`config.mk`:
```
export PLATFORM = ihp-sg13g2
export DESIGN_NAME = led_pattern_sequencer
export DESIGN_NICKNAME = d
export VERILOG_FILES = /design/src/rtl/led_pattern_sequencer.sv
export SDC_FILE = /design/constraint.sdc
export NUM_CORES = 1
export LEC_CHECK = 0
export BUFFER_PORTS_ARGS = -buffer_cell sg13g2_buf_1
export CAP_MARGIN = 20
export CORE_MARGIN = 20
export CORE_UTILIZATION = 30
export CTS_CLUSTER_DIAMETER = 40
export CTS_CLUSTER_SIZE = 8
export DETAILED_ROUTE_END_ITERATION = 8
export SYNTH_ARGS = -nofsm -noshare
export SYNTH_HDL_FRONTEND = slang
export SYNTH_SLANG_ARGS = --single-unit
```
`constraint.sdc`:
```
create_clock -name clk -period 1.8 [get_ports clk]
set_input_delay 0.36 -clock clk [delete_from_list [all_inputs] [get_ports clk]]
set_output_delay 0.36 -clock clk [all_outputs]
set_load 0.01 [all_outputs]
```
`src/rtl/led_pattern_sequencer.sv`:
```
// Drives the LED bank through OFF / CHASE / BOUNCE / BLINK patterns with global PWM dimming.
// Mode and brightness are loaded through a valid/ready handshake and take effect on the next cycle.
module led_pattern_sequencer #(
  parameter int N_LEDS   = 5,
  parameter int TICK_DIV = 1200000,
  parameter int PWM_BITS = 4
) (
  input  logic                clk,
  input  logic                rst,
  input  logic                mode_valid,
  output logic                mode_ready,
  input  logic [1:0]          mode,
  input  logic [PWM_BITS-1:0] brightness,
  output logic [N_LEDS-1:0]   led,
  output logic                step_strobe
);

  // state  | meaning
  // OFF    | all LEDs dark, pattern frozen at zero
  // CHASE  | single lit LED rotating toward MSB, wraps to LSB
  // BOUNCE | single lit LED sweeping MSB-ward then LSB-ward
  // BLINK  | whole bank toggling between all-on and all-off
  typedef enum logic [1:0] {
    ST_OFF    = 2'd0,
    ST_CHASE  = 2'd1,
    ST_BOUNCE = 2'd2,
    ST_BLINK  = 2'd3
  } state_t;

  localparam int PS_W = (TICK_DIV > 2) ? $clog2(TICK_DIV) : 1;
  localparam logic [PS_W-1:0] TICK_LAST = PS_W'(TICK_DIV - 1);
  localparam logic DIR_LEFT  = 1'b0;
  localparam logic DIR_RIGHT = 1'b1;

  state_t                state_q, state_d;
  logic [N_LEDS-1:0]     pattern_q, pattern_d;
  logic                  dir_q, dir_d;
  logic [PS_W-1:0]       presc_q, presc_d;
  logic [PWM_BITS-1:0]   pwm_q, pwm_d;
  logic [PWM_BITS-1:0]   bright_q, bright_d;
  logic                  ready_q, ready_d;
  logic                  strobe_q, strobe_d;
  logic [N_LEDS-1:0]     led_q, led_d;
  logic                  accept;
  logic                  tick;
  logic                  gate;

  always_ff @(posedge clk or posedge rst) begin
    if (rst) begin
      state_q   <= ST_OFF;
      pattern_q <= '0;
      dir_q     <= DIR_LEFT;
      presc_q   <= '0;
      pwm_q     <= '0;
      bright_q  <= '1;
      ready_q   <= 1'b1;
      strobe_q  <= 1'b0;
      led_q     <= '0;
    end else begin
      state_q   <= state_d;
      pattern_q <= pattern_d;
      dir_q     <= dir_d;
      presc_q   <= presc_d;
      pwm_q     <= pwm_d;
      bright_q  <= bright_d;
      ready_q   <= ready_d;
      strobe_q  <= strobe_d;
      led_q     <= led_d;
    end
  end

  always_comb begin
    accept    = mode_valid && ready_q;
    tick      = (presc_q == TICK_LAST);
    gate      = (pwm_q < bright_q) || (&bright_q);
    state_d   = state_q;
    pattern_d = pattern_q;
    dir_d     = dir_q;
    presc_d   = tick ? '0 : presc_q + PS_W'(1);
    pwm_d     = pwm_q + PWM_BITS'(1);
    bright_d  = bright_q;
    ready_d   = !accept;
    strobe_d  = 1'b0;
    led_d     = pattern_q & {N_LEDS{gate}};

    // An accept in a tick cycle swallows that tick: the new pattern starts a full step.
    if (accept) begin
      state_d  = state_t'(mode);
      bright_d = brightness;
      presc_d  = '0;
      dir_d    = DIR_LEFT;
      case (state_t'(mode))
        ST_CHASE:  pattern_d = N_LEDS'(1);
        ST_BOUNCE: pattern_d = N_LEDS'(1);
        ST_BLINK:  pattern_d = '1;
        default:   pattern_d = '0;
      endcase
    end else if (tick) begin
      strobe_d = (state_q != ST_OFF);
      case (state_q)
        ST_CHASE:  pattern_d = {pattern_q[N_LEDS-2:0], pattern_q[N_LEDS-1]};
        ST_BOUNCE: begin
          if (dir_q == DIR_LEFT) begin
            pattern_d = pattern_q << 1;
            if (pattern_q[N_LEDS-2]) dir_d = DIR_RIGHT;
          end else begin
            pattern_d = pattern_q >> 1;
            if (pattern_q[1]) dir_d = DIR_LEFT;
          end
        end
        ST_BLINK:  pattern_d = ~pattern_q;
        default:   pattern_d = '0;
      endcase
    end
  end

  assign mode_ready  = ready_q;
  assign step_strobe = strobe_q;
  assign led         = led_q;

endmodule

```
`ihp-sg13g2_excerpts/config.mk`:
```
# From ihp-sg13g2/config.mk (excerpt)
# A value set with ?= is a default, which the design's own settings replace.
export DONT_USE_CELLS += \
sg13g2_lgcp_1 \
sg13g2_sighold \
sg13g2_slgcp_1 \
sg13g2_dfrbp_2
export CORE_MARGIN ?= 17.5
export PLACE_DENSITY ?= 0.65
export MIN_ROUTING_LAYER    ?= Metal2
export MAX_ROUTING_LAYER    ?= Metal5
```
`ihp-sg13g2_excerpts/tech.lef`:
```
# From ihp-sg13g2/lef/sg13g2_tech.lef (excerpt)
LAYER Metal1
  TYPE ROUTING ;
  DIRECTION HORIZONTAL ;
  PITCH 0.42 ;
  WIDTH 0.16 ;
END Metal1
LAYER Metal2
  TYPE ROUTING ;
  DIRECTION VERTICAL ;
  PITCH 0.48 ;
  WIDTH 0.20 ;
END Metal2
LAYER Metal3
  TYPE ROUTING ;
  DIRECTION HORIZONTAL ;
  PITCH 0.42 ;
  WIDTH 0.20 ;
END Metal3
LAYER Metal4
  TYPE ROUTING ;
  DIRECTION VERTICAL ;
  PITCH 0.48 ;
  WIDTH 0.20 ;
END Metal4
LAYER Metal5
  TYPE ROUTING ;
  DIRECTION HORIZONTAL ;
  PITCH 0.42 ;
  WIDTH 0.20 ;
END Metal5
# From ihp-sg13g2/lef/sg13g2_stdcell.lef (excerpt)
SITE CoreSite
  CLASS CORE ;
  SIZE 0.48 BY 3.78 ;
END CoreSite
```
`ihp-sg13g2_excerpts/setRC.tcl`:
```
# From ihp-sg13g2/setRC.tcl (excerpt)
# Resistance in kohm and capacitance in pF, per um of wire. Final timing uses extracted values instead.
set_layer_rc -layer Metal2 -resistance 2.53519E-03 -capacitance 1.69121E-04
set_layer_rc -layer Metal3 -resistance 1.54329E-03 -capacitance 1.82832E-04
set_layer_rc -layer Metal4 -resistance 6.31424E-04 -capacitance 1.66454E-04
set_layer_rc -layer Metal5 -resistance 6.84051E-04 -capacitance 8.57431E-05
set_wire_rc -signal -resistance 2.07259E-03 -capacitance 1.73072E-04
set_wire_rc -clock -resistance 2.48603E-03 -capacitance 1.44812E-04
```
`ihp-sg13g2_excerpts/cells.lib`:
```
/* Parts of the Liberty data used for synthesis and timing (excerpt, values as in the source).
   Cells: for some kinds of gate, the type with the most instances after synthesis (run 1). It also
   covers part of the worst setup path after layout (run 1). Delay tables are given for some arcs of
   that path, cut to the rows and columns near its slews and loads. Of an arc's conditions, only
   those that set its delay on the path are kept. Everything else is left out. */
/* ihp-sg13g2/lib/sg13g2_stdcell_typ_1p20V_25C.lib */
library (sg13g2_stdcell_typ_1p20V_25C) {
  delay_model : table_lookup;
  capacitive_load_unit (1,pf);
  leakage_power_unit : "1pW";
  time_unit : "1ns";
  voltage_unit : "1V";
  nom_temperature : 25;
  nom_voltage : 1.2;
  operating_conditions (sg13g2_stdcell_typ_1p20V_25C) {
    process : 1;
    temperature : 25;
    voltage : 1.2;
  }
  lu_table_template (TIMING_DELAY_7x7ds1) {
    variable_1 : input_net_transition;
    variable_2 : total_output_net_capacitance;
  }
  cell (sg13g2_a21o_1) {
    area : 12.7008;
    pin (X) {
      direction : "output";
      function : "((A1*A2)+B1)";
      timing () {
        related_pin : "A2";
        timing_sense : positive_unate;
        timing_type : combinational;
        when : "!B1";
        cell_fall (TIMING_DELAY_7x7ds1) {
          index_1 ("0.0186, 0.0966");
          index_2 ("0.001, 0.0234");
          values ( \
            "0.100553, 0.165033", \
            "0.131804, 0.196942" \
          );
        }
      }
    }
    pin (A1) {
      direction : "input";
      capacitance : 0.00271758;
      rise_capacitance : 0.00270998;
      fall_capacitance : 0.00272519;
    }
    pin (A2) {
      direction : "input";
      capacitance : 0.00280734;
      rise_capacitance : 0.00285139;
      fall_capacitance : 0.00276328;
    }
    pin (B1) {
      direction : "input";
      capacitance : 0.00263163;
      rise_capacitance : 0.00269596;
      fall_capacitance : 0.00256731;
    }
  }
  cell (sg13g2_and4_2) {
    area : 16.3296;
    pin (X) {
      direction : "output";
      function : "(A*B*C*D)";
      timing () {
        related_pin : "A";
        timing_sense : positive_unate;
        timing_type : combinational;
        cell_rise (TIMING_DELAY_7x7ds1) {
          index_1 ("0.0966, 0.174, 0.3294");
          index_2 ("0.001, 0.0468, 0.078");
          values ( \
            "0.174226, 0.273951, 0.321487", \
            "0.202519, 0.303009, 0.350588", \
            "0.246947, 0.350296, 0.398105" \
          );
        }
      }
    }
    pin (A) {
      direction : "input";
      capacitance : 0.00237367;
      rise_capacitance : 0.00236495;
      fall_capacitance : 0.0023824;
    }
    pin (B) {
      direction : "input";
      capacitance : 0.00249258;
      rise_capacitance : 0.00253172;
      fall_capacitance : 0.00245345;
    }
    pin (C) {
      direction : "input";
      capacitance : 0.00249039;
      rise_capacitance : 0.00253879;
      fall_capacitance : 0.00244199;
    }
    pin (D) {
      direction : "input";
      capacitance : 0.0024971;
      rise_capacitance : 0.00255491;
      fall_capacitance : 0.00243929;
    }
  }
  cell (sg13g2_dfrbpq_1) {
    area : 48.9888;
    cell_leakage_power : 510.516;
    pin (Q) {
      direction : "output";
      function : "IQ";
      timing () {
        related_pin : "CLK";
        timing_sense : non_unate;
        timing_type : rising_edge;
        cell_rise (TIMING_DELAY_7x7ds1) {
          index_1 ("0.0186, 0.0966");
          index_2 ("0.001, 0.0234, 0.039");
          values ( \
            "0.156312, 0.221556, 0.264872", \
            "0.193883, 0.259702, 0.303134" \
          );
        }
      }
    }
    pin (CLK) {
      direction : "input";
      capacitance : 0.00276968;
      rise_capacitance : 0.00296935;
      fall_capacitance : 0.00253673;
    }
    pin (D) {
      direction : "input";
      capacitance : 0.00141962;
      rise_capacitance : 0.00140953;
      fall_capacitance : 0.00142972;
    }
    pin (RESET_B) {
      direction : "input";
      capacitance : 0.00508666;
      rise_capacitance : 0.00509659;
      fall_capacitance : 0.00507838;
    }
    ff (IQ,IQN) {
      clear : "RESET_B'";
      clocked_on : "CLK";
      next_state : "D";
    }
  }
  cell (sg13g2_mux2_1) {
    area : 18.144;
    pin (X) {
      direction : "output";
      function : "(!S*A0)+(S*A1)";
      timing () {
        related_pin : "S";
        timing_sense : negative_unate;
        timing_type : combinational;
        when : "(A0 * !A1)";
        cell_fall (TIMING_DELAY_7x7ds1) {
          index_1 ("0.174, 0.3294");
          index_2 ("0.001, 0.0234");
          values ( \
            "0.193266, 0.259153", \
            "0.223782, 0.289763" \
          );
        }
      }
    }
    pin (A0) {
      direction : "input";
      capacitance : 0.00278055;
      rise_capacitance : 0.00282301;
      fall_capacitance : 0.00273808;
    }
    pin (A1) {
      direction : "input";
      capacitance : 0.00288461;
      rise_capacitance : 0.0029269;
      fall_capacitance : 0.00284232;
    }
    pin (S) {
      direction : "input";
      capacitance : 0.00505031;
      rise_capacitance : 0.00509659;
      fall_capacitance : 0.00500403;
    }
  }
  cell (sg13g2_nand2_1) {
    area : 7.2576;
    cell_leakage_power : 81.2456;
    pin (Y) {
      direction : "output";
      function : "!(A*B)";
    }
    pin (A) {
      direction : "input";
      capacitance : 0.00288593;
      rise_capacitance : 0.00292764;
      fall_capacitance : 0.00284422;
    }
    pin (B) {
      direction : "input";
      capacitance : 0.00297812;
      rise_capacitance : 0.00309603;
      fall_capacitance : 0.0028602;
    }
  }
  cell (sg13g2_nand4_1) {
    area : 10.8864;
    pin (Y) {
      direction : "output";
      function : "!(A*B*C*D)";
      timing () {
        related_pin : "D";
        timing_sense : negative_unate;
        timing_type : combinational;
        cell_fall (TIMING_DELAY_7x7ds1) {
          index_1 ("0.0186, 0.0966");
          index_2 ("0.001, 0.0234, 0.039");
          values ( \
            "0.0829563, 0.26089, 0.383439", \
            "0.108794, 0.289985, 0.412895" \
          );
        }
      }
    }
    pin (A) {
      direction : "input";
      capacitance : 0.00287103;
      rise_capacitance : 0.00290247;
      fall_capacitance : 0.00283958;
    }
    pin (B) {
      direction : "input";
      capacitance : 0.00301034;
      rise_capacitance : 0.00310698;
      fall_capacitance : 0.00291369;
    }
    pin (C) {
      direction : "input";
      capacitance : 0.00302907;
      rise_capacitance : 0.00313842;
      fall_capacitance : 0.00291972;
    }
    pin (D) {
      direction : "input";
      capacitance : 0.00299934;
      rise_capacitance : 0.00312127;
      fall_capacitance : 0.00287742;
    }
  }
  cell (sg13g2_nor2_1) {
    area : 7.2576;
    cell_leakage_power : 82.9235;
    pin (Y) {
      direction : "output";
      function : "!(A+B)";
    }
    pin (A) {
      direction : "input";
      capacitance : 0.00304068;
      rise_capacitance : 0.00301218;
      fall_capacitance : 0.00306918;
    }
    pin (B) {
      direction : "input";
      capacitance : 0.00291906;
      rise_capacitance : 0.00299277;
      fall_capacitance : 0.00284534;
    }
  }
  cell (sg13g2_nor3_2) {
    area : 16.3296;
    pin (Y) {
      direction : "output";
      function : "!(A+B+C)";
      timing () {
        related_pin : "B";
        timing_sense : negative_unate;
        timing_type : combinational;
        cell_rise (TIMING_DELAY_7x7ds1) {
          index_1 ("0.174, 0.3294, 0.6408");
          index_2 ("0.001, 0.0468");
          values ( \
            "0.103805, 0.324675", \
            "0.121817, 0.374676", \
            "0.144463, 0.459076" \
          );
        }
      }
    }
    pin (A) {
      direction : "input";
      capacitance : 0.00575969;
      rise_capacitance : 0.00569391;
      fall_capacitance : 0.00582547;
    }
    pin (B) {
      direction : "input";
      capacitance : 0.0057518;
      rise_capacitance : 0.00575015;
      fall_capacitance : 0.00575344;
    }
    pin (C) {
      direction : "input";
      capacitance : 0.00557185;
      rise_capacitance : 0.00574315;
      fall_capacitance : 0.00540054;
    }
  }
}
```
[Word-level counts from Yosys, hierarchy flattened]
Cells that the tools add are included.
Storage, ports and cells
  output and inout bits: 7
  word-level logic and storage cells: 45
  input port bits: 9
  bits in registers: 44
Operators by class
  multiplexer cells: 15
  order comparisons: 1
  equality and inequality tests: 7
  reductions and logical operators: 9
  $add $sub $neg: 2
  bitwise operators: 2
Operators with widths (number)
  21-bit two-way mux: 2
  21-bit by 1-bit adder with 21-bit output, second input constant: 1
  21-bit == test, second input constant: 1
  5-bit two-way mux: 3
  5-bit case mux with 3 select lines: 1
  5-bit case mux with 2 select lines: 1
  2-bit == test, second input constant: 4
  1-bit two-way mux: 8
  2-bit nonzero test: 3
  5-bit bitwise AND: 1
  5-bit inverter: 1
  4-bit by 1-bit adder with 4-bit output, second input constant: 1
  2-bit by 1-bit == test with 1-bit output, second input constant: 2
  4-bit less-than comparator: 1
  4-bit AND reduction: 1
  2-bit AND reduction: 1
  2-bit OR reduction: 1
  1-bit logical AND: 1
  1-bit zero test: 1
  1-bit logical OR: 1

[Depth between registers and ports, before layout]
Gate-level depths: netlist (run 1).
  depth after elaboration: 5
  gate-level depth with buffers: 6
  depth with buffers taken out: 5

[Worst setup path before layout (run 1)]
Ideal clock, no wire load.
  path kind: register -> register
  start: register presc_q[1]
  end: register pattern_q[4]
  setup time: 119 ps
  arrival: 1142 ps
  buffers on the path: 0
  slack: 539 ps
  stages on the path, launching flop included: 6
  cells stage by stage: dfrbpq_1 > and4_2 > nand4_1 > nor3_2 > mux2_1 > a21o_1
Between the ends
  word-level cells in the longest chain between the ends: 2
Ends and longest elaborated chain
  start, declared: line 38  | logic [PS_W-1:0] presc_q, presc_d;
  start signal, assigned: line 63  | presc_q <= presc_d;
  21-bit == test: line 74  | tick = (presc_q == TICK_LAST);
  2-bit nonzero test (no source line)
  end signal, assigned: line 61  | pattern_q <= pattern_d;
  end, declared: line 36  | logic [N_LEDS-1:0] pattern_q, pattern_d;
Every way passes these cells.
A chain may end at the register's enable or synchronous reset.

[Final worst setup path (run 1)]
  start: register presc_q[0]
  end: register pattern_q[4]
The elaborated chain is that of the path after synthesis.

[The excerpt's cells in the synthesized netlist (run 1)]
Cells by type
  dfrbpq_1: number 44, total area 2155.5 sq um
  nor2_1: number 29, total area 210.5 sq um
  nand2_1: number 17, total area 123.4 sq um
  nand4_1: number 10, total area 108.9 sq um
  mux2_1: number 6, total area 108.9 sq um
  a21o_1: number 2, total area 25.4 sq um
  and4_2: number 1, total area 16.3 sq um
  nor3_2: number 1, total area 16.3 sq um
  types not in the excerpt (19): number 102, total area 1077.6 sq um
  total: number 212, total area 3842.8 sq um

[Slew, load and delay along the final worst setup path (run 1)]
Loads are pin plus wire capacitance. Wire resistance can move a delay away from a plain table lookup.
Launch
  path kind: register -> register
  launch clock arrival: 0.2238 ns
Arcs
  dfrbpq_1: timing arc CLK to Q, transitions rise to rise, wire delay to the input 0.0000 ns, input transition 0.0434 ns, fanout 6, load capacitance 0.0257 pF, cell delay 0.2400 ns
  and4_2: timing arc A to X, transitions rise to rise, wire delay to the input 0.0001 ns, input transition 0.1101 ns, fanout 4, load capacitance 0.0202 pF, cell delay 0.2209 ns
  nand4_1: timing arc D to Y, transitions rise to fall, wire delay to the input 0.0003 ns, input transition 0.0741 ns, fanout 3, load capacitance 0.0155 pF, cell delay 0.2182 ns
  nor3_2: timing arc B to Y, transitions fall to rise, wire delay to the input 0.0001 ns, input transition 0.2028 ns, fanout 6, load capacitance 0.0400 pF, cell delay 0.3000 ns
  mux2_1: timing arc S to X, transitions rise to fall, wire delay to the input 0.0002 ns, input transition 0.2876 ns, fanout 1, load capacitance 0.0050 pF, cell delay 0.2273 ns
  a21o_1: timing arc A2 to X, transitions fall to fall, wire delay to the input 0.0000 ns, input transition 0.0411 ns, fanout 1, load capacitance 0.0027 pF, cell delay 0.1144 ns
End of the path
  arrival: 1.5454 ns
  required time: 1.9122 ns
  slack: 0.3668 ns

==> metrics, run 1 <==
status completed; Tapcells 0; GPL Wtd Cong 0.470; critical path data required time 1.91 ns; Layout Cells excl Fill 248; Metal4 layer usage reported by global route 0%; Ys Warns 1; critical path's slowest cell nor3_2; detailed-route via count 1518; worst min path class in2reg; clk sinks 44; post-layout min period 1.43 ns; CP Launch Type flip-flop; worst-case clock buffer depth 2; number of global-route vias before repair 1526; internal reg-to-reg setup slack 0.37 ns; Hold Path Sink bright_q[0]; Setup CP Type reg2reg; CP endpoint kind flip-flop; GRT Max-Usage Layer Metal2; core footprint 12400 um2; share of layout cells above drive strength 1 7.26%; Max-slew headroom 87.7%; Synth top cells by count dfrbpq_1, nor2_1, nand2_1; RSZ-0062 raised after global routing no; Resized cells post-CTS 0; Max FO, Critical Path 6; max incr delay on CP 0.30 ns; Reg clk slew, reported paths 0.04 ns; GRT overflow 0; biggest area consumer among synthesized cells dfrbpq_1; detailed-route DRC error count 0; worst skew pair latency 0.23 ns; Syn Inst Count 212; post-route ant nets 0; Overall Global Routing Usage 3.27%; root buffer cell buf_4; Slew Limit Fails 0; DRT Wirelength 5390 um; hold depth 2; maximum vdd drop 0.00467 V; synthesized area 3840 um2; final setup TNS 0 ns; initial antenna violation count 0; Metal2 usage 8.15%; # setup viols final 0; HPWL after DPL 4040 um; skew final 0.00283 ns; DR vias/cell 6.12; delay-heaviest family, CP simple AND/OR/NAND/NOR gates; Metal3 Use GR 5.29%; PortBufs 15; Die Area 23500 um2; FMAX 698 MHz; Post-CTS Hold Fix Bufs 0; 1st-iter DRT viols 65; final instance area 4170 um2; WP buf/inv 0; drt first pass iters 4; fin crit share 79.6%; Crit path arrival time 1.55 ns; Metal4 WL 82 um; Hold Fails Final Rpt 0; Diodes inserted 0; max-fanout violation count 0; row count 29; CTS Buf Count 9; routed wire length per instance 21.7 um; sequential-to-total area share from yosys stat 56.1%; first-pass GRT wire length 8730 um; Synth area leaders dfrbpq_1, xor2_1, nor2_1; placed cell areas 4020 um2; DRT Metal2 WL 2980 um; Final Power 0.00197 W; Worst R2R End pattern_q[4]; Top FF cell, synth dfrbpq_1; worst path cell trace and4_2, nand4_1, nor3_2, mux2_1, a21o_1; Mapped Avg Cell Area 18.1 um2; nets@finish 255; top-area cell type share of the netlist area 56.1%; most frequent cell after synthesis dfrbpq_1; Cell Pwr Density 473 nW/um2; total placed cells including tap cells 235; leakage dissipation 528 nW; Die W 153 um; Die Y 153 um; post-synth cell types 27; worst reg2reg path startpoint presc_q[0]; hold_sp brightness[0]; total of max-cap violations 0; IO Count 16; postcts setup bufs 0; Metal3 wire len 2330 um; Synth Net Count 221; Worst-Margin Slew 0.308 ns; pin count of the biggest net entering global routing 9; H-tree depth 3; initial core utilization 31.1%; flops & latches, synth 44; TritonCTS clock tree done; P&R area growth vs syn 8.45%; Reg2Reg Depth 5; critical path depth 5
layer usage:
layer | part of all wire, % | vias to the layer above
Metal3 | 43 | 15
Metal2 | 55 | 674
Metal1 | - | 829
Metal4 | 1.5 | 0
Metal5 | 0 | -
kinds of logic after synthesis:
logic type,share of synthesized area [%]
flops,56.1
simple gates,21.9
buf+inv,2.55
compound gates,6.89
xor+xnor,8.69
mux,3.87
stage by stage:
step           utilization (%)  worst slack, ns  hold WS, ns
6_report                  33.7            0.367        0.275
5_1_grt                   33.7            0.253        0.261
3_5_place_dp              32.5            0.392        0.277
3_3_place_gp              32.5            0.431        0.276
4_1_cts                   33.7            0.378        0.266
2_1_floorplan                -            0.464        0.263
flip-flops by register name, summed over array words and instances (netlist names):
name         count
mode_ready       1
bright_q         4
pwm_q            4
presc_q         21
dir_q            1
led              5
state_q          2
pattern_q        5
step_strobe      1
worst register-to-register path: stages, from the launching register on:
cell and delay [ns]:
dfrbpq_1 0.24, and4_2 0.22, nand4_1 0.22, nor3_2 0.30, mux2_1 0.23, a21o_1 0.11
area by class of cell:
cell class	count	area, um2
clock buffer	9	131
clock inverter	4	21.8
fill	805	8200
inverter	10	54.4
sequential	44	2160
timing repair buffer	29	216
multi-input combinational	152	1590
power by group:
group	switching, W	internal, W
clock network	0.000211	0.000190
logic	0.0000762	0.0000641
registers	0.0000371	0.00139
worst max-delay path by stage:
stage	from	to	slack, ns
floorplan	rst	bright_q[0]	0.46
global placement	mode_valid	presc_q[13]	0.43
detailed placement	presc_q[0]	pattern_q[2]	0.39
CTS	presc_q[0]	pattern_q[4]	0.38
global route	presc_q[0]	pattern_q[3]	0.25
finish	presc_q[0]	pattern_q[4]	0.37
cell usage in the layout, fill, tap and decap left out:
master     n
a21o_1     2
a21oi_1    6
a221oi_1   3
a22oi_1    3
and2_1     9
and3_1     1
and4_2     1
buf_1     26
buf_2      3
buf_4      9
dfrbpq_1  44
inv_1     14
mux2_1     6
mux2_2     2
nand2_1   17
nand2b_1   3
nand3_1   10
nand3b_1   1
nand4_1   10
nor2_1    29
nor2b_1    7
nor3_1     3
nor3_2     1
nor4_2     1
o21ai_1   12
or3_2      1
or4_1      1
xnor2_1    8
xor2_1    15
Power figures use the tool's default switching activity.
==> run 2: changes to the inputs <==
Clock period 1.8 ns to 1.5 ns, I/O delays scaled along.
==> run 2 against run 1 <==
Count of clock-buffer cells in the layout unchanged. Global-route usage up 0.068 points. Core utilization up 0.26 points. Sequential share of layout area down 0.40 points. Largest power group unchanged. Non-clock buffer count up 2. Final cell count up 0.81%.
==> metrics, run 2 (synthesis results as in run 1) <==
status completed; Internal Power 0.00198 W; fraction of power consumed by the clock network 20.3%; number of global-route vias before repair 1522; final setup TNS 0 ns; max reg flops 21; total net switching power 0.000389 W; post-route ant nets 0; PortBufs 15; Overall Global Routing Usage 3.34%; Max-slew headroom 87.0%; GRT overflow 0; skew final 0.00368 ns; row count 29; placed cell areas 4020 um2; critical path's slowest cell dfrbpq_1; total placed cells including tap cells 236; detailed-route via count 1488; Setup CP Type reg2reg; Hold Fails Final Rpt 0; Sequential Power Share 72.7%; worst path cell trace and4_2, nand4_1, nor3_2, buf_8, mux2_1, a21o_1; critical path data required time 1.62 ns; worst skew pair latency 0.23 ns; total of max-cap violations 0; initial core utilization 31.1%; Die Y 153 um; Reg clk slew, reported paths 0.04 ns; share of layout cells above drive strength 1 8.00%; Largest Register presc_q; CP endpoint kind flip-flop; CTS Buf Count 9; TritonCTS clock tree done; Tapcells 0; worst min path class in2reg; maximum vdd drop 0.00377 V; sw frac 16.4%; Die Area 23500 um2; clk sinks 44; 1st-iter DRT viols 79; Worst-Margin Slew 0.326 ns; pin count of the biggest net entering global routing 9; Worst Setup EP pattern_q[2]; fin crit share 85.9%; IO Count 16; Diodes inserted 0; final instance area 4200 um2; WHS 0.210 ns; post-layout min period 1.29 ns; H-tree depth 3; core footprint 12400 um2; worst setup margin 0.211 ns; P&R area growth vs syn 9.30%; Reg2Reg Depth 6; Cell Pwr Density 564 nW/um2; GPL Wtd Cong 0.472; root buffer cell buf_4; Die W 153 um; Layout Cells excl Fill 250; RSZ-0062 raised after global routing no; crit path launch presc_q[1]; dpl ws 0.103 ns; routed wire length per instance 22.1 um; DR vias/cell 5.95; # setup viols final 0; most frequent cells in the layout dfrbpq_1, nor2_1, buf_1; initial antenna violation count 0; DRT Wirelength 5520 um; leakage dissipation 526 nW; max incr delay on CP 0.23 ns; most common cell after layout, fill and taps aside dfrbpq_1; internal reg-to-reg setup slack 0.21 ns; detailed-route DRC error count 0; nets@finish 257; combinational share of power 7.0%; Crit path arrival time 1.41 ns; FMAX 776 MHz; first-pass GRT wire length 8960 um; CP Launch Type flip-flop; drt first pass iters 4; Slew Limit Fails 0; Worst R2R End pattern_q[2]; Max FO, Critical Path 6; max-fanout violation count 0; worst reg2reg path startpoint presc_q[1]; worst-case clock buffer depth 2; HPWL after DPL 4100 um
[run 2: cell types whose count changed in the layout (fill, tap and decap cells not counted), sizes merged]
cell and change:
buf +2
[run 2: cell type report]
| cell class | count | area [um2] |
|---|---|---|
| Inverter | 10 | 54.4 |
| Fill cell | 798 | 8160 |
| Clock buffer | 9 | 131 |
| Timing Repair Buffer | 31 | 249 |
| Multi-Input combinational cell | 152 | 1590 |
| Clock inverter | 4 | 21.8 |
| Sequential cell | 44 | 2160 |
[run 2: through the flow]
| stage | util (%) | total power [W] |
|---|---|---|
| after detailed placement | 32.5 | 0.00191 |
| after floorplan | - | 0.00185 |
| final | 34.0 | 0.00237 |
| after CTS | 33.8 | 0.00239 |
| after global placement | 32.5 | 0.00190 |
| after global routing | 34.0 | 0.00245 |
[run 2: timing repair]
item / CTS / global route
hold buffers: 0 / 0
endpoints found under the setup margin: 0 / 4
gates resized for setup: 0 / 0
setup buffers: 0 / 1
[run 2: worst max-delay path: cells and delay by family (launching register included)]
kind                   cells  cell delay [ns]
buffers and inverters      1             0.11
DFF                        1             0.23
AOI/OAI and AO/OA          1             0.11
muxes                      1             0.15
and+or+nand+nor            3             0.57
[run 2: per-layer routing]
layer	global-route usage, %	part of all wire [%]	wire length, um
Metal5	0	0	0
Metal4	0	0.96	53
Metal3	5.07	41	2270
Metal2	8.75	58	3200
[run 2: power groups by stage]
stage / sequential, W / combinational [W] / clock [W]
after floorplan: 0.00173 / 0.000123 / 0
final: 0.00172 / 0.000167 / 0.000480
after CTS: 0.00172 / 0.000170 / 0.000499
after detailed placement: 0.00174 / 0.000169 / 0
after global placement: 0.00174 / 0.000168 / 0
after global routing: 0.00173 / 0.000189 / 0.000535
[run 2: how the worst min path moves through the flow]
stage	start	end	slack, ns	depth (start not counted)
final	brightness[1]	bright_q[1]	0.21	2
after detailed placement	bright_q[3]	bright_q[3]	0.28	2
after global routing	brightness[2]	bright_q[2]	0.19	2
after CTS	brightness[2]	bright_q[2]	0.20	2
after floorplan	bright_q[3]	bright_q[3]	0.26	2
after global placement	bright_q[3]	bright_q[3]	0.27	2
==> run 3: changes to the inputs <==
Settings changed: CORE_MARGIN 20 to unset.
==> run 3 against run 2 <==
Sequential power is essentially flat. Die area down 6.4%. Final cell count is 1.6% higher. Global-route usage up 0.34 points. Fmax down 0.95%. Core utilization increased by 0.26 points. Non-clock buffer count grew 4. Largest cell class unchanged. Largest power group unchanged.
==> metrics, run 3 (synthesis results as in run 1) <==
status completed; Diodes inserted 0; CP Launch Type flip-flop; HPWL after DPL 4070 um; core footprint 12400 um2; critical path's slowest cell dfrbpq_1; Post-CTS Hold Fix Bufs 0; CTS Buf Count 9; worst-case clock buffer depth 2; max incr delay on CP 0.24 ns; worst path cell trace and4_2, nand4_1, nor3_2, buf_8, mux2_1, a21o_1; detailed-route DRC error count 0; post-route ant nets 0; Die Y 148 um; share of layout cells above drive strength 1 7.48%; clk sinks 44; nets@finish 261; initial antenna violation count 0; PortBufs 15; first-pass GRT wire length 9250 um; maximum vdd drop 0.0147 V; DRT Wirelength 5350 um; worst skew pair latency 0.23 ns; critical path data required time 1.61 ns; IO Count 16; Largest Register presc_q; root buffer cell buf_4; Die Area 22000 um2; register area 2160 um2; GPL Wtd Cong 0.436; worst min path class in2reg; max-fanout violation count 0; total of max-cap violations 0; skew final 0.00629 ns; Tapcells 0; most frequent cells in the layout dfrbpq_1, buf_1, nor2_1; H-tree depth 3; row count 29; 1st-iter DRT viols 105; Crit path arrival time 1.42 ns; Slew Limit Fails 0; Setup CP Type reg2reg; Reg clk slew, reported paths 0.04 ns; Cell Pwr Density 561 nW/um2; max reg flops 21; drt first pass iters 4; number of global-route vias before repair 1571; initial core utilization 31.1%; Hold Fails Final Rpt 0; area taken by multi-input logic gates 1590 um2; TritonCTS clock tree done; fin crit share 86.8%; final setup TNS 0 ns; Die W 148 um; P&R area growth vs syn 10.2%; FMAX 768 MHz; Max FO, Critical Path 6; post-layout min period 1.30 ns; GRT overflow 0; routed wire length per instance 21.1 um; most common cell after layout, fill and taps aside dfrbpq_1; Overall Global Routing Usage 3.68%; final instance area 4230 um2; fill count 823; WHS 0.211 ns; worst setup margin 0.199 ns; leakage dissipation 518 nW; RSZ-0062 raised after global routing no; dpl ws 0.102 ns; Worst-Margin Slew 0.332 ns; detailed-route via count 1548; DR vias/cell 6.09; Max-slew headroom 86.8%; CP endpoint kind flip-flop; # setup viols final 0; placed cell areas 4060 um2; pin count of the biggest net entering global routing 9
## run 3: timing repair
action / in CTS / in global routing
resized for setup: 0 / 0
setup buffers: 0 / 1
endpoints found under the setup margin: 0 / 4
## run 3: cell type report
class                      count  share of cell area, %
timing repair buffer          35                   6.64
sequential                    44                   50.9
clock inverter                 4                  0.514
inverter                      10                   1.29
multi-input combinational    152                   37.5
clock buffer                   9                   3.09
## run 3: final timing paths
kind | startpoint | endpoint | slack, ns | cells past startpoint
hold / removal | brightness[3] | bright_q[3] | 0.21 | 2
setup / recovery | presc_q[0] | pattern_q[2] | 0.20 | 6
setup reg to reg | presc_q[0] | pattern_q[2] | 0.20 | 6
hold reg to reg | bright_q[3] | bright_q[3] | 0.29 | 2
max in group asynchronous | rst | presc_q[11] | 0.76 | 4
min in group asynchronous | rst | mode_ready | 0.39 | 2
## run 3: critical path: cells and delay by family, from the launching register on
| family | cells | cell delay [ns] |
|---|---|---|
| DFF | 1 | 0.24 |
| muxes | 1 | 0.16 |
| AOI/OAI and AO/OA | 1 | 0.11 |
| and+or+nand+nor | 3 | 0.56 |
| buffers and inverters | 1 | 0.11 |
## run 3: through the flow
step                      cells  utilization [%]  total power (W)
after global placement      240             32.8          0.00191
after CTS                   253             34.0          0.00240
after floorplan             212                -          0.00185
after detailed placement    240             32.8          0.00191
final                       254             34.2          0.00238
after global routing        254             34.2          0.00247
## run 3: metal layers
| layer | wire length [um] | up-vias | global-route usage [%] |
|---|---|---|---|
| Metal4 | 128 | 0 | 0 |
| Metal3 | 2290 | 22 | 5.36 |
| Metal1 | - | 844 | - |
| Metal2 | 2930 | 682 | 9.89 |
| Metal5 | 0 | - | 0 |
## run 3: report_power, final
part	internal (W)	total (W)	switching (W)
logic	0.0000799	0.000168	0.0000885
clock network	0.000228	0.000485	0.000256
registers	0.00167	0.00172	0.0000500
